**src/rtl/mem_access_stage.sv**
```systemverilog
// ---------------------------------------------------------------------------
// mem_access_stage
//
// Purpose:
//   Memory stage of the 5-stage pipeline, between EX/MEM and MEM/WB.
//   It turns a load or store held in EX/MEM into one request/ready
//   transaction on the data-memory bus. It builds the byte enables and the
//   lane-replicated store data. It aligns and sign/zero-extends load data
//   into readDataM, and it stalls the front of the pipeline while an access
//   is outstanding.
//
// Optional feature:
//   `DMEM_TIMEOUT_EN - when defined, a BUSY wait is bounded to TIMEOUT
//   cycles. On expiry the request is dropped, readDataM is cleared and
//   buserrM pulses during DONE. When undefined, BUSY waits indefinitely and
//   buserrM is tied to 0.
//
// Handshake:
//   dmem_req is raised on the clock edge that leaves IDLE. From then until
//   the transaction completes, dmem_req, dmem_we, dmem_addr, dmem_wdata and
//   dmem_be stay constant. The memory completes the transaction by holding
//   dmem_ready high for one rising edge while the stage is in BUSY; on a
//   load, dmem_rdata must be valid in that same cycle. The stage ignores
//   dmem_ready and dmem_rdata whenever it is not in BUSY.
//
// Ports:
//   clk, rst                 pipeline clock (rising edge); async active-high reset
//   memreadM, memwriteM      load / store present in MEM (the store wins if both are set)
//   loadsrcM                 000 lw, 001 lb, 010 lh, 011 lbu, 100 lhu, other = lw
//   storesrcM                00 sw, 01 sb, 10 sh, 11 = sw
//   aluresultM               effective byte address
//   writedataM               store data (rs2)
//   dmem_rdata, dmem_ready   memory read data / completion strobe
//   dmem_req, dmem_we        registered request valid / write flag
//   dmem_addr                registered word-aligned address
//   dmem_wdata, dmem_be      registered store data / byte enables
//   readDataM                registered extended load result to MEM/WB
//   stallM                   combinational freeze of IF..EX/MEM
//   misalignM                combinational misaligned-access flag
//   buserrM                  registered bus-timeout flag (high for the DONE cycle)
//   dbg_state                current FSM state (0 IDLE, 1 BUSY, 2 DONE)
// ---------------------------------------------------------------------------
module mem_access_stage #(
    parameter int ADDR_W  = 32,
    parameter int TIMEOUT = 16
) (
    input  logic              clk,
    input  logic              rst,
    input  logic              memreadM,
    input  logic              memwriteM,
    input  logic [2:0]        loadsrcM,
    input  logic [1:0]        storesrcM,
    input  logic [31:0]       aluresultM,
    input  logic [31:0]       writedataM,
    input  logic [31:0]       dmem_rdata,
    input  logic              dmem_ready,
    output logic              dmem_req,
    output logic              dmem_we,
    output logic [ADDR_W-1:0] dmem_addr,
    output logic [31:0]       dmem_wdata,
    output logic [3:0]        dmem_be,
    output logic [31:0]       readDataM,
    output logic              stallM,
    output logic              misalignM,
    output logic              buserrM,
    output logic [1:0]        dbg_state
);

    typedef enum logic [1:0] {
        S_IDLE = 2'd0,
        S_BUSY = 2'd1,
        S_DONE = 2'd2
    } state_t;

    typedef enum logic [1:0] {
        SZ_BYTE = 2'd0,
        SZ_HALF = 2'd1,
        SZ_WORD = 2'd2
    } size_t;

    // -----------------------------------------------------------------------
    // Registers
    // -----------------------------------------------------------------------
    state_t              state_q,      state_d;
    logic                dmem_req_q,   dmem_req_d;
    logic                dmem_we_q,    dmem_we_d;
    logic [ADDR_W-1:0]   dmem_addr_q,  dmem_addr_d;
    logic [31:0]         dmem_wdata_q, dmem_wdata_d;
    logic [3:0]          dmem_be_q,    dmem_be_d;
    logic [31:0]         read_data_q,  read_data_d;
    // The byte lane and the load type are captured in IDLE. The extraction
    // in BUSY therefore does not depend on what EX/MEM presents later.
    logic [1:0]          addr_lo_q,    addr_lo_d;
    logic [2:0]          ld_type_q,    ld_type_d;

    // -----------------------------------------------------------------------
    // Access decode (combinational, from EX/MEM)
    // -----------------------------------------------------------------------
    size_t       acc_size;
    logic        access;
    logic        misalign_raw;
    logic        pending;
    logic [31:0] st_wdata;
    logic [3:0]  st_be;

    always_comb begin
        acc_size = SZ_WORD;
        if (memwriteM) begin
            case (storesrcM)
                2'b01:   acc_size = SZ_BYTE;
                2'b10:   acc_size = SZ_HALF;
                default: acc_size = SZ_WORD;
            endcase
        end else begin
            case (loadsrcM)
                3'b001, 3'b011: acc_size = SZ_BYTE;
                3'b010, 3'b100: acc_size = SZ_HALF;
                default:        acc_size = SZ_WORD;
            endcase
        end
    end

    always_comb begin
        misalign_raw = 1'b0;
        case (acc_size)
            SZ_HALF: misalign_raw = aluresultM[0];
            SZ_WORD: misalign_raw = (aluresultM[1:0] != 2'b00);
            default: misalign_raw = 1'b0;
        endcase
    end

    assign access    = memreadM | memwriteM;
    assign misalignM = access & misalign_raw;
    assign pending   = access & ~misalign_raw;

    // Store lane replication and byte enables. A load gets the enables of
    // its access width as well, which keeps dmem_be meaningful on reads.
    always_comb begin
        st_wdata = writedataM;
        st_be    = 4'b1111;
        case (acc_size)
            SZ_BYTE: begin
                st_wdata = {4{writedataM[7:0]}};
                st_be    = 4'b0001 << aluresultM[1:0];
            end
            SZ_HALF: begin
                st_wdata = {2{writedataM[15:0]}};
                st_be    = aluresultM[1] ? 4'b1100 : 4'b0011;
            end
            default: begin
                st_wdata = writedataM;
                st_be    = 4'b1111;
            end
        endcase
    end

    // -----------------------------------------------------------------------
    // Load alignment and extension
    // -----------------------------------------------------------------------
    function automatic logic [31:0] load_extend(
        input logic [2:0]  ld_type,
        input logic [1:0]  lane,
        input logic [31:0] rdata
    );
        logic [7:0]  b;
        logic [15:0] h;
        b = rdata[{lane, 3'b000} +: 8];
        h = rdata[{lane[1], 4'b0000} +: 16];
        case (ld_type)
            3'b001:  return {{24{b[7]}}, b};
            3'b010:  return {{16{h[15]}}, h};
            3'b011:  return {24'h000000, b};
            3'b100:  return {16'h0000, h};
            default: return rdata;
        endcase
    endfunction

    logic [31:0] load_value;
    assign load_value = load_extend(ld_type_q, addr_lo_q, dmem_rdata);

    // -----------------------------------------------------------------------
    // Optional bus timeout
    // -----------------------------------------------------------------------
`ifdef DMEM_TIMEOUT_EN
    localparam int CNT_W = (TIMEOUT > 1) ? $clog2(TIMEOUT + 1) : 1;
    // The last BUSY cycle is counter value TIMEOUT-1, so the request stays
    // up for exactly TIMEOUT BUSY cycles before it is abandoned.
    localparam logic [CNT_W-1:0] CNT_LAST = CNT_W'(TIMEOUT - 1);

    logic [CNT_W-1:0] cnt_q,    cnt_d;
    logic             buserr_q, buserr_d;

    assign buserrM = buserr_q;
`else
    logic unused_timeout;
    assign unused_timeout = ^TIMEOUT;
    assign buserrM        = 1'b0;
`endif

    // -----------------------------------------------------------------------
    // FSM next state and outputs
    // -----------------------------------------------------------------------
    always_comb begin
        state_d      = state_q;
        dmem_req_d   = dmem_req_q;
        dmem_we_d    = dmem_we_q;
        dmem_addr_d  = dmem_addr_q;
        dmem_wdata_d = dmem_wdata_q;
        dmem_be_d    = dmem_be_q;
        read_data_d  = read_data_q;
        addr_lo_d    = addr_lo_q;
        ld_type_d    = ld_type_q;
        stallM       = 1'b0;
`ifdef DMEM_TIMEOUT_EN
        cnt_d        = cnt_q;
        buserr_d     = 1'b0;
`endif

        case (state_q)
            S_IDLE: begin
                if (pending) begin
                    stallM       = 1'b1;
                    dmem_req_d   = 1'b1;
                    dmem_we_d    = memwriteM;
                    dmem_addr_d  = {aluresultM[ADDR_W-1:2], 2'b00};
                    dmem_wdata_d = st_wdata;
                    dmem_be_d    = st_be;
                    addr_lo_d    = aluresultM[1:0];
                    ld_type_d    = loadsrcM;
`ifdef DMEM_TIMEOUT_EN
                    cnt_d        = '0;
`endif
                    state_d      = S_BUSY;
                end
            end

            S_BUSY: begin
                stallM = 1'b1;
                if (dmem_ready) begin
                    dmem_req_d = 1'b0;
                    if (!dmem_we_q) begin
                        read_data_d = load_value;
                    end
                    state_d = S_DONE;
                end
`ifdef DMEM_TIMEOUT_EN
                else if (cnt_q == CNT_LAST) begin
                    dmem_req_d  = 1'b0;
                    read_data_d = 32'h0000_0000;
                    buserr_d    = 1'b1;
                    state_d     = S_DONE;
                end else begin
                    cnt_d = cnt_q + CNT_W'(1);
                end
`endif
            end

            // The pipeline is released for one cycle so that MEM/WB captures
            // readDataM and the next instruction moves into MEM.
            S_DONE: begin
                state_d = S_IDLE;
            end

            default: begin
                state_d    = S_IDLE;
                dmem_req_d = 1'b0;
            end
        endcase
    end

    // -----------------------------------------------------------------------
    // State registers
    // -----------------------------------------------------------------------
    always_ff @(posedge clk or posedge rst) begin
        if (rst) begin
            state_q      <= S_IDLE;
            dmem_req_q   <= 1'b0;
            dmem_we_q    <= 1'b0;
            dmem_addr_q  <= '0;
            dmem_wdata_q <= 32'h0000_0000;
            dmem_be_q    <= 4'b0000;
            read_data_q  <= 32'h0000_0000;
            addr_lo_q    <= 2'b00;
            ld_type_q    <= 3'b000;
        end else begin
            state_q      <= state_d;
            dmem_req_q   <= dmem_req_d;
            dmem_we_q    <= dmem_we_d;
            dmem_addr_q  <= dmem_addr_d;
            dmem_wdata_q <= dmem_wdata_d;
            dmem_be_q    <= dmem_be_d;
            read_data_q  <= read_data_d;
            addr_lo_q    <= addr_lo_d;
            ld_type_q    <= ld_type_d;
        end
    end

`ifdef DMEM_TIMEOUT_EN
    always_ff @(posedge clk or posedge rst) begin
        if (rst) begin
            cnt_q    <= '0;
            buserr_q <= 1'b0;
        end else begin
            cnt_q    <= cnt_d;
            buserr_q <= buserr_d;
        end
    end
`endif

    assign dmem_req   = dmem_req_q;
    assign dmem_we    = dmem_we_q;
    assign dmem_addr  = dmem_addr_q;
    assign dmem_wdata = dmem_wdata_q;
    assign dmem_be    = dmem_be_q;
    assign readDataM  = read_data_q;
    assign dbg_state  = state_q;

endmodule

```
**config.mk**
```make
export PLATFORM = ihp-sg13g2
export DESIGN_NAME = mem_access_stage
export DESIGN_NICKNAME = d
export VERILOG_FILES = /design/src/rtl/mem_access_stage.sv
export SDC_FILE = /design/constraint.sdc
export NUM_CORES = 1
export LEC_CHECK = 0
export BUFFER_PORTS_ARGS = -buffer_cell sg13g2_buf_2
export CORE_ASPECT_RATIO = 0.5
export CORE_MARGIN = 35
export CORE_UTILIZATION = 55
export DETAILED_ROUTE_END_ITERATION = 10
export GPL_ROUTABILITY_DRIVEN = 0
export PLACE_DENSITY_LB_ADDON = 0.05
export SYNTH_ARGS = -nofsm -noshare
export SYNTH_HDL_FRONTEND = slang
export SYNTH_SLANG_ARGS = --single-unit
```
**constraint.sdc**
```tcl
create_clock -name clk -period 6.2 [get_ports clk]
set_input_delay 0.62 -clock clk [delete_from_list [all_inputs] [get_ports clk]]
set_output_delay 0.62 -clock clk [all_outputs]
set_load 0.1 [all_outputs]
```
## Word level (Yosys, flattened, before mapping)

Index checks and enable logic that the tools add are counted.

| word-level totals | value |
|---|---|
| flip-flop bits (word level) | 107 |
| bits in latches | 0 |
| RAM bits | 0 |
| bits in read-only memories | 0 |
| memories kept | 0 |

| operators by class | value |
|---|---|
| add/subtract/negate cells | 0 |
| multiply operators | 0 |
| div/mod/pow operators | 0 |
| magnitude comparators | 0 |
| equality and inequality tests | 16 |
| shift-type cells | 3 |
| muxes and demuxes | 16 |
| bitwise operators | 6 |
| reduce and logical (&&, ||, !) cells | 9 |

Operator list:

| kind | number |
|---|---|
| $pmux W32 S4 | 1 |
| $pmux W32 S2 | 1 |
| $shiftx A32 B6 Y16 | 1 |
| $shiftx A32 B6 Y8 | 1 |
| $eq A3 B2 Y1 const B | 4 |
| $pmux W2 S2 | 3 |
| $pmux W4 S2 | 1 |
| $eq A2 B1 Y1 const B | 3 |
| $eq A2 B2 Y1 const B | 3 |
| $eq A3 B1 Y1 const B | 2 |
| $eq A3 B3 Y1 const B | 2 |
| $mux W2 | 3 |
| $reduce_and A3 Y1 | 2 |
| $logic_not A2 Y1 | 2 |
| $mux W4 | 1 |
| $ne A2 B2 Y1 const B | 2 |
| $pmux W1 S2 | 2 |
| $reduce_and A2 Y1 | 2 |
| $reduce_or A2 Y1 | 2 |
| $shl A1 B2 Y4 const A | 1 |
| $mux W1 | 3 |
| $not A1 Y1 | 3 |
| $pmux W1 S3 | 1 |
| $and A1 B1 Y1 | 2 |
| other kinds (2) | 2 |

## Logic depth before layout (Yosys ltp)

Gate-level depths: netlist of the first run.

| logic depth | value |
|---|---|
| depth after elaboration | 10 |
| gate-level depth with buffers | 8 |
| mapped depth without buffers | 5 |

## Least setup slack after synthesis of the first run

No wires, ideal clock.

| timing | value |
|---|---|
| kind | input -> output |
| from | in loadsrcM[2] |
| to | out stallM |
| arrival time | 1,759 ps |
| required time | 5,580 ps |
| slack | 3,821 ps |
| cell stages on the path | 7 |
| path buffers | 3 |
| cell sequence | buf_4 -> or3_2 -> a21o_1 -> nand3b_1 -> buf_4 -> buf_4 -> nand2_1 |

| between the ends | value |
|---|---|
| longest elaborated chain between the ends | 10 |
| elaborated cells between the ends (all ways) | 15 |

RTL lines:

| item | RTL line | source |
|---|---|---|
| start, declared | 51 | `input logic [2:0] loadsrcM,` |
| $eq A3 B2 Y1, or another cell as far along | 115 | `case (loadsrcM)` |
| $reduce_or A2 Y1 | 115 |  |
| $pmux W2 S2 * | 115 |  |
| $mux W2 * | 108 | `if (memwriteM) begin` |
| $eq A2 B2 Y1 or $eq A2 B1 Y1 (tied branches) | 125 | `case (acc_size)` |
| $pmux W1 S2 * | 125 |  |
| $not A1 Y1 * | 134 | `assign pending = access & ~misalign_raw;` |
| $and A1 B1 Y1 * | 134 |  |
| $mux W1 * | 221 | `if (pending) begin` |
| $pmux W1 S2 * | 219 | `case (state_q)` |
| end, declared | 63 | `output logic stallM,` |

Every way passes the cells marked *; elsewhere a longest branch is shown, timed or not.

## Worst setup path after layout of the first run

| timing | value |
|---|---|
| from | in storesrcM[0] |
| to | out stallM |

| between the ends | value |
|---|---|
| longest elaborated chain between the ends | 9 |
| elaborated cells between the ends (all ways) | 11 |

RTL lines:

| item | RTL line | source |
|---|---|---|
| start, declared | 52 | `input logic [1:0] storesrcM,` |
| $eq A2 B2 Y1 or $eq A2 B1 Y1 (tied branches) | 109 | `case (storesrcM)` |
| $pmux W2 S2 * | 109 |  |
| $mux W2 * | 108 |  |
| $eq A2 B2 Y1 or $eq A2 B1 Y1 (tied branches) | 125 |  |
| $pmux W1 S2 * | 125 |  |
| $not A1 Y1 * | 134 |  |
| $and A1 B1 Y1 * | 134 |  |
| $mux W1 * | 221 |  |
| $pmux W1 S2 * | 219 |  |

Marks and branches as above.

==> results of run 1 <==
synthesized netlist by cell type, drive strengths merged:
cell / count
xnor2: 3
buf: 41
or2: 5
and2: 5
nand2: 49
or3: 2
nor4: 1
mux2: 75
a22oi: 26
nand3: 11
nor2: 44
dfrbpq: 107
nand4: 14
a221oi: 11
tielo: 1
a21oi: 53
nor3: 1
a21o: 2
inv: 19
nand3b: 5
o21ai: 16
nand2b: 6
nor2b: 8
tightest hold or removal path, cell delays in order, from the launching register on:
cell      delay [ns]
dfrbpq_1        0.17
inv_1           0.03
a22oi_1         0.05
per-layer routing:
metal	routed length [µm]	part of all wire, %
Metal3	10700	41
Metal5	31	0.12
Metal4	485	1.8
Metal2	15100	57
how the worst max path moves through the flow:
stage	from	to	cells after the start
5_1_grt	storesrcM[0]	stallM	6
6_report	storesrcM[0]	stallM	6
3_5_place_dp	storesrcM[0]	dmem_addr[3]	8
3_3_place_gp	storesrcM[0]	stallM	6
2_1_floorplan	rst	addr_lo_q[0]	1
4_1_cts	storesrcM[0]	stallM	6
final cells by class:
class / instances / area [µm²]
tie cells: 3 / 21.8
clock buffers: 17 / 749
repair buffers: 260 / 2270
multi-input cells: 337 / 3800
fillers: 782 / 4820
clock inverters: 5 / 27.2
inverters: 19 / 103
flip-flops and latches: 107 / 5240
power breakdown:
group	switching (mW)	total, mW	internal (mW)
Sequential	0.114	1.50	1.39
Clock	0.200	0.589	0.389
Combinational	1.53	1.97	0.436
metrics by stage:
| step | setup slack [ns] | instances | power, mW | util, % | hold slack [ns] |
|---|---|---|---|---|---|
| floorplan | 3.53 | 507 | 3.07 | - | 0.291 |
| global placement | 3.83 | 726 | 3.47 | 67.1 | 0.283 |
| detailed placement | 3.82 | 726 | 3.49 | 67.1 | 0.287 |
| CTS | 3.82 | 748 | 4.08 | 71.7 | 0.297 |
| global route | 3.68 | 748 | 4.20 | 71.7 | 0.309 |
| finish | 3.86 | 748 | 4.05 | 71.7 | 0.297 |
registers in the layout, summed over array words and instances, names as in the netlist:
name,flops
addr_lo_q,2
dmem_req,1
dmem_wdata,32
dbg_state,2
readDataM,32
dmem_be,4
dmem_addr,30
dmem_we,1
ld_type_q,3
logic make-up (layout without fill, tap and decap cells):
kind of cell / count (synthesis) / after routing / synth area share, %
AND/OR/NAND/NOR: 151 / 151 / 13.2
AO/OA/AOI/OAI: 108 / 108 / 11.3
flip-flops: 107 / 107 / 54.0
multiplexers: 75 / 75 / 14.2
buffers and inverters: 60 / 301 / 6.82
XOR/XNOR: 3 / 3 / 0.449
other: 1 / 3 / 0.0748
==> flow_summary.ini, run 1 <==
[status]
status = finished with violations
violations = max-fanout violations

[setup_path]
max_stage_delay_ns = 0.36
crit_required_ns = 5.58
cp_max_fo = 7
critical_path.top_delay_family = simple AND/OR/NAND/NOR gates
timing.rr.end = dmem_addr[3]
critPathBufInv = 2
crit_top_cell = buf_2
reg2reg_slack_ns = 4.39
crit_chain = buf_2 -> xnor2_1 -> a221oi_1 -> nand3b_1 -> nand2_1 -> buf_2
critPathKind = in -> out
slowest_stage = nand3b_1
start_kind = input port
cp.arrival_ns = 1.72
reg2reg_from = dbg_state[1]
end_kind = output port
reg2regPathDepth = 7

[sta]
period_share_pct = 37.8
tns_ns = 0
drv_fanout = 1
fin_skew_ns = 0.00398
setup_viol = 0
worst-slew-pin-transition_ns = 0.544
hold_viol = 0
relSlewSlack_pct = 78.3
fmax_mhz = 427
slew_violations = 0
rsz0062_at_grt = no
period_needed_ns = 2.34

[floorplan]
die-area_um2 = 42300
die_x_um = 258
rows = 24
core_um2 = 17000
die_h_um = 164
taps = 0
io_pins = 213
start_util_pct = 57.0

[power]
power.density_nw_per_um2 = 332
power_leakage_nw = 390
ir_drop_uv = 3750

[yosys]
synth_cells = 505
synth_area_um2 = 9710
synth_top_area_share_pct = 54.0
seq_area_frac_synth_pct = 54.0
synth_warnings = 1
yosysTopAreaCell = dfrbpq_1
ys_types = 33
synth_area_leaders = dfrbpq_1 54%, mux2_1 12%, a21oi_1 5.0%
syn_avg_cell_area_um2 = 19.2
ys_seq_elements = 107

[grt]
grt_max_degree = 17
grt_usage_pct = 7.96
grt_pass1_vias = 4715
grt_util_metal3_pct = 11.6
use_metal2_pct = 21.2
grt_overflow_total = 0
globalRoutemetal4Util_pct = 0.103
antenna_found_initial = 0
grt_pass1_wl_um = 36700
top_usage_layer = Metal2

[drt]
viasPerCell = 6.06
drt_iter0_markers = 293
firstDrtPassIters = 4
routedWlPerCell_um = 35.3
via_count = 4534
drc_errors = 0
detail_route.wirelength_um = 26400
ant_nets = 0

[clock_network]
cts_max_level = 4
cts_tree = done
cts_buffers = 17
cts_setup_buffers = 0
insertion_delay_ns = 0.30
cts_buffer_depth = 2
clock_sinks = 107
ctsResizeCount = 0
ctsHoldBuffers = 0
root_buffer = buf_8
clkTransAtPathRegs_ns = 0.03

[cells_and_area]
syn2layout_area_growth_pct = 25.7
final_cell_mix = 209 x buf_2, 107 x dfrbpq_1, 66 x mux2_1
design_area_um2 = 12200
drive_above_1_share_pct = 32.4
final_common_cell = buf_2
antennaDiodeCount = 0
nNetsFinal = 851

[worst_hold_path]
hold_path.class = reg -> reg
holdPathEnd = dmem_wdata[29]
hp-start = dmem_wdata[29]
whs_path_depth = 2

[place]
portBuffers = 209
placed_cell_area_um2 = 11400
dp_hpwl_um = 21700

[flow_run]
maxCapViolations = 0
Power figures use the tool's default switching activity.
==> inputs of run 2 (changes only) <==
Settings changed: CORE_UTILIZATION 55 to 46.
Clock period 6.2 ns to 2 ns, I/O delays scaled along.
==> run 2 against run 1 <==
Net effect:
- register-to-register slack got worse by 3.9 ns
- clock power grew to 3.1 times the previous value
- final area increased by 1.2%
- the run still ends with max-fanout violations unresolved
- setup slack got worse by 3.6 ns
- final cell count up 1.2%
- combinational power increased to 3.1 times the previous value
- clock skew increased by 0.0026 ns
- sequential power rose to 3.1 times the previous value
- sequential cell count stayed put
- core utilization decreased by 10 points
- critical path depth down 1
- first-iteration DRC count decreased by 19%
==> flow_summary.ini, run 2 (synthesized netlist as in run 1, its figures left out) <==
[setup_path]
cp.arrival_ns = 1.56
reg2regPathDepth = 7
reg2reg_slack_ns = 0.48
crit_required_ns = 1.80
reg2reg_from = dbg_state[1]
timing.rr.end = dmem_wdata[30]
start_kind = register
crit_path_start = dbg_state[1]
critPathKind = reg -> out
cp_max_fo = 7
crit_end = stallM
end_kind = output port

[grt]
grt_pass1_wl_um = 37300
grt_usage_pct = 7.10
top_usage_layer = Metal2
globalRoutemetal4Util_pct = 0
grt_overflow_total = 0
use_metal2_pct = 19.0
grt_util_metal3_pct = 10.4
grt_pass1_vias = 4769
grt_max_degree = 17
antenna_found_initial = 0

[power]
pwr-share-seq_pct = 37.0
switchingPower_mw = 5.70
power.density_nw_per_um2 = 1020
clockPowerShare_pct = 14.5
power_leakage_nw = 579
power_mw = 12.6
ir_drop_uv = 8200
internal-power_mw = 6.89
p_sw_share_pct = 45.2
power.share.combinational_pct = 48.5

[cells_and_area]
instances_no_fill = 757
multi_input_area_um2 = 3800
seq_area_um2 = 5240
nNetsFinal = 860
syn2layout_area_growth_pct = 27.3
antennaDiodeCount = 0
fillers = 1038
design_area_um2 = 12400
final_cell_mix = 213 x buf_2, 107 x dfrbpq_1, 66 x mux2_1
final_common_cell = buf_2
drive_above_1_share_pct = 33.4

[sta]
slew_violations = 0
fin_skew_ns = 0.00658
fmax_mhz = 568
setup_viol = 0
period_share_pct = 88.0
worst-slew-pin-transition_ns = 0.451
relSlewSlack_pct = 82.0
hold_viol = 0
drv_fanout = 1
period_needed_ns = 1.76
rsz0062_at_grt = no
tns_ns = 0

[drt]
firstDrtPassIters = 4
viasPerCell = 5.91
ant_nets = 0
routedWlPerCell_um = 35.1
detail_route.wirelength_um = 26600
via_count = 4471
drc_errors = 0
wl_metal2_um = 15700
wl_metal3_um = 10600
wl_metal4_um = 325
drt_iter0_markers = 237

[floorplan]
core_um2 = 20100
die-area_um2 = 47600
die_x_um = 275
rows = 26
start_util_pct = 48.2
io_pins = 213
taps = 0
die_h_um = 173

[place]
dp_hpwl_um = 22300
portBuffers = 209
placed_cell_area_um2 = 11600
dp_cells = 735

[clock_network]
cts_buffers = 17
cts_max_level = 4
insertion_delay_ns = 0.30
clock_sinks = 107
ctsHoldBuffers = 0
cts_tree = done
root_buffer = buf_8
clkTransAtPathRegs_ns = 0.03
cts_buffer_depth = 2
ctsResizeCount = 0
cts_setup_buffers = 0

[status]
status = finished with violations
violations = max-fanout violations

[flow_run]
maxCapViolations = 0

[worst_hold_path]
hold_path.class = in -> reg
==> run 2: changes by cell type in the layout (fill, tap and decap cells not counted) <==
cell,before,now
inv_2,0,1
buf_4,0,5
buf_1,51,50
inv_1,24,23
buf_16,16,17
buf_2,209,213
==> run 2: area by class of cell <==
type                       count  share of cell area [%]
clock buffer                  17                    6.07
clock inverter                 5                   0.220
inverter                      19                   0.852
multi-input combinational    337                    30.7
sequential                   107                    42.4
tie                            3                   0.176
timing repair buffer         269                    19.5
==> run 2: critical path, cell delays in order, from the launching register on <==
cell and delay, ns:
dfrbpq_1 0.20, or2_1 0.14, a221oi_1 0.17, nand3b_1 0.41, nand2_1 0.21, buf_16 0.14
==> run 2: per-layer routing <==
metal	vias up	share of wire (%)
Metal1	2355	-
Metal4	0	1.2
Metal3	69	40
Metal2	2047	59
Metal5	-	0
==> run 2: power groups by stage <==
stage,logic [mW],registers (mW),clock network [mW]
detailed placement,6.19,4.68,0
CTS,6.19,4.67,1.85
global route,6.42,4.75,1.92
floorplan,1.49,8.00,0
global placement,6.14,4.68,0
finish,6.11,4.65,1.83
==> run 2: how the worst min path moves through the flow <==
stage / slack [ns] / from / end / cells past startpoint
final: 0.08 / dmem_ready / dbg_state[0] / 2
after global placement: 0.28 / dmem_be[2] / dmem_be[2] / 2
after global routing: 0.06 / aluresultM[7] / dmem_addr[7] / 2
after detailed placement: 0.28 / dmem_be[2] / dmem_be[2] / 2
after CTS: 0.06 / dmem_rdata[21] / readDataM[21] / 3
after floorplan: 0.28 / dmem_ready / dbg_state[0] / 1
==> run 2: metrics by stage <==
| step | hold slack, ns | worst slack, ns | util [%] |
|---|---|---|---|
| after floorplan | 0.282 | 0.309 | - |
| after global placement | 0.276 | 0.352 | 57.5 |
| after detailed placement | 0.278 | 0.258 | 57.5 |
| after CTS | 0.0591 | 0.215 | 61.3 |
| after global routing | 0.0642 | 0.103 | 61.3 |
| final | 0.0814 | 0.241 | 61.3 |
==> inputs of run 3 (changes only) <==
Settings changed: CELL_PAD_IN_SITES_DETAIL_PLACEMENT set to 2, CELL_PAD_IN_SITES_GLOBAL_PLACEMENT set to 2, CORE_UTILIZATION 46 to 30.
==> run 3 against run 2 <==
Net effect:
- clock skew fell by 0.0034 ns
- clock-buffer cell count unchanged
- the run still ends with max-fanout violations unresolved
- sequential share of layout area up 0.087 points
- setup slack better by 0.20 ns
- sequential cell count unchanged
- critical path type unchanged
- largest cell class unchanged
==> flow_summary.ini, run 3 (synthesized netlist as in run 1, its figures left out) <==
[status]
status = finished with violations
violations = max-fanout violations

[setup_path]
critPathKind = reg -> out
start_kind = register
reg2regPathDepth = 7
reg2reg_from = addr_lo_q[1]
slowest_stage = dfrbpq_1
cp_max_fo = 8
reg2reg_slack_ns = 0.55
max_stage_delay_ns = 0.21
end_kind = output port
critical_path.top_delay_family = simple AND/OR/NAND/NOR gates
crit_required_ns = 1.80
crit_path_start = dbg_state[0]
critPathBufInv = 2
crit_chain = or2_1 -> a221oi_1 -> nand3b_1 -> buf_2 -> nand2_1 -> buf_16
timing.rr.end = readDataM[22]
cp.arrival_ns = 1.36

[drt]
ant_nets = 0
detail_route.wirelength_um = 30300
via_count = 4435
drc_errors = 0
drt_iter0_markers = 130
viasPerCell = 5.84
firstDrtPassIters = 4
routedWlPerCell_um = 39.9

[power]
power.share.combinational_pct = 48.7
internal-power_mw = 6.89
ir_drop_uv = 9080
power.density_nw_per_um2 = 1030
power_leakage_nw = 1210
clockPowerShare_pct = 14.6
pwr-share-seq_pct = 36.7
switchingPower_mw = 5.79
p_sw_share_pct = 45.7

[cells_and_area]
final_common_cell = buf_2
design_area_um2 = 12300
nNetsFinal = 862
antennaDiodeCount = 0
drive_above_1_share_pct = 32.4
syn2layout_area_growth_pct = 27.0
final_cell_mix = 211 x buf_2, 107 x dfrbpq_1, 66 x mux2_1

[clock_network]
clock_sinks = 107
cts_buffer_depth = 2
ctsHoldBuffers = 0
ctsResizeCount = 0
cts_setup_buffers = 0
insertion_delay_ns = 0.30
clkTransAtPathRegs_ns = 0.03
cts_tree = done
root_buffer = buf_8
cts_max_level = 4
cts_buffers = 17

[grt]
grt_usage_pct = 6.07
grt_pass1_vias = 5134
grt_pass1_wl_um = 43100
antenna_found_initial = 0
grt_overflow_total = 0
grt_max_degree = 17

[worst_hold_path]
hold_path.class = in -> reg
hp-start = dmem_ready
holdPathEnd = dbg_state[0]
whs_path_depth = 2

[floorplan]
start_util_pct = 31.6
taps = 0
die_x_um = 324
die-area_um2 = 64000
io_pins = 213
core_um2 = 30700
die_h_um = 197
rows = 32

[sta]
worst-slew-pin-transition_ns = 0.442
relSlewSlack_pct = 82.4
tns_ns = 0
period_share_pct = 77.9
slew_violations = 0
hold_viol = 0
setup_viol = 0
drv_fanout = 1
fmax_mhz = 642
period_needed_ns = 1.56
rsz0062_at_grt = no
fin_skew_ns = 0.00321

[flow_run]
maxCapViolations = 0

[place]
dp_hpwl_um = 25400
portBuffers = 209
placed_cell_area_um2 = 11600
## run 3: cell types whose count changed in the layout (fill, tap and decap cells not counted)
cell   previous run  this run
buf_1            50        59
buf_2           213       211
buf_4             5         0
## run 3: layer usage
metal / up-vias / track usage [%] / routed length [µm]
Metal2: 2059 / 16.4 / 18800
Metal4: 0 / 0 / 57
Metal1: 2359 / - / -
Metal3: 17 / 8.72 / 11400
Metal5: - / 0 / 0
## run 3: layout make-up
class	count	area, µm²
Tie cell	3	21.8
Clock buffer	17	749
Sequential cell	107	5240
Clock inverter	5	27.2
Inverter	19	105
Multi-Input combinational cell	337	3800
Fill cell	2024	18400
Timing Repair Buffer	271	2390
## run 3: through the flow
step                      hold WS, ns  cells  total power, mW  utilization (%)  setup WS, ns
final                          0.0615    759             12.7             40.1         0.441
after global routing           0.0487    759             13.3             40.1         0.261
after CTS                      0.0415    759             12.9             40.1         0.381
after detailed placement        0.284    737             11.0             37.6         0.284
after global placement          0.280    737             10.9             37.6         0.325
after floorplan                 0.282    507             9.50                -         0.309
## run 3: power groups by stage
stage | clock network [mW] | logic [mW] | registers, mW
2_1_floorplan | 0 | 1.49 | 8.00
3_3_place_gp | 0 | 6.24 | 4.69
3_5_place_dp | 0 | 6.30 | 4.69
4_1_cts | 1.90 | 6.30 | 4.68
5_1_grt | 1.96 | 6.53 | 4.76
6_report | 1.85 | 6.18 | 4.66
## run 3: worst max path at each step
stage | to | slack (ns) | depth (start not counted)
CTS | stallM | 0.38 | 6
global route | stallM | 0.26 | 6
detailed placement | dmem_wdata[25] | 0.28 | 7
finish | stallM | 0.44 | 6
floorplan | stallM | 0.31 | 6
global placement | dmem_be[3] | 0.33 | 9
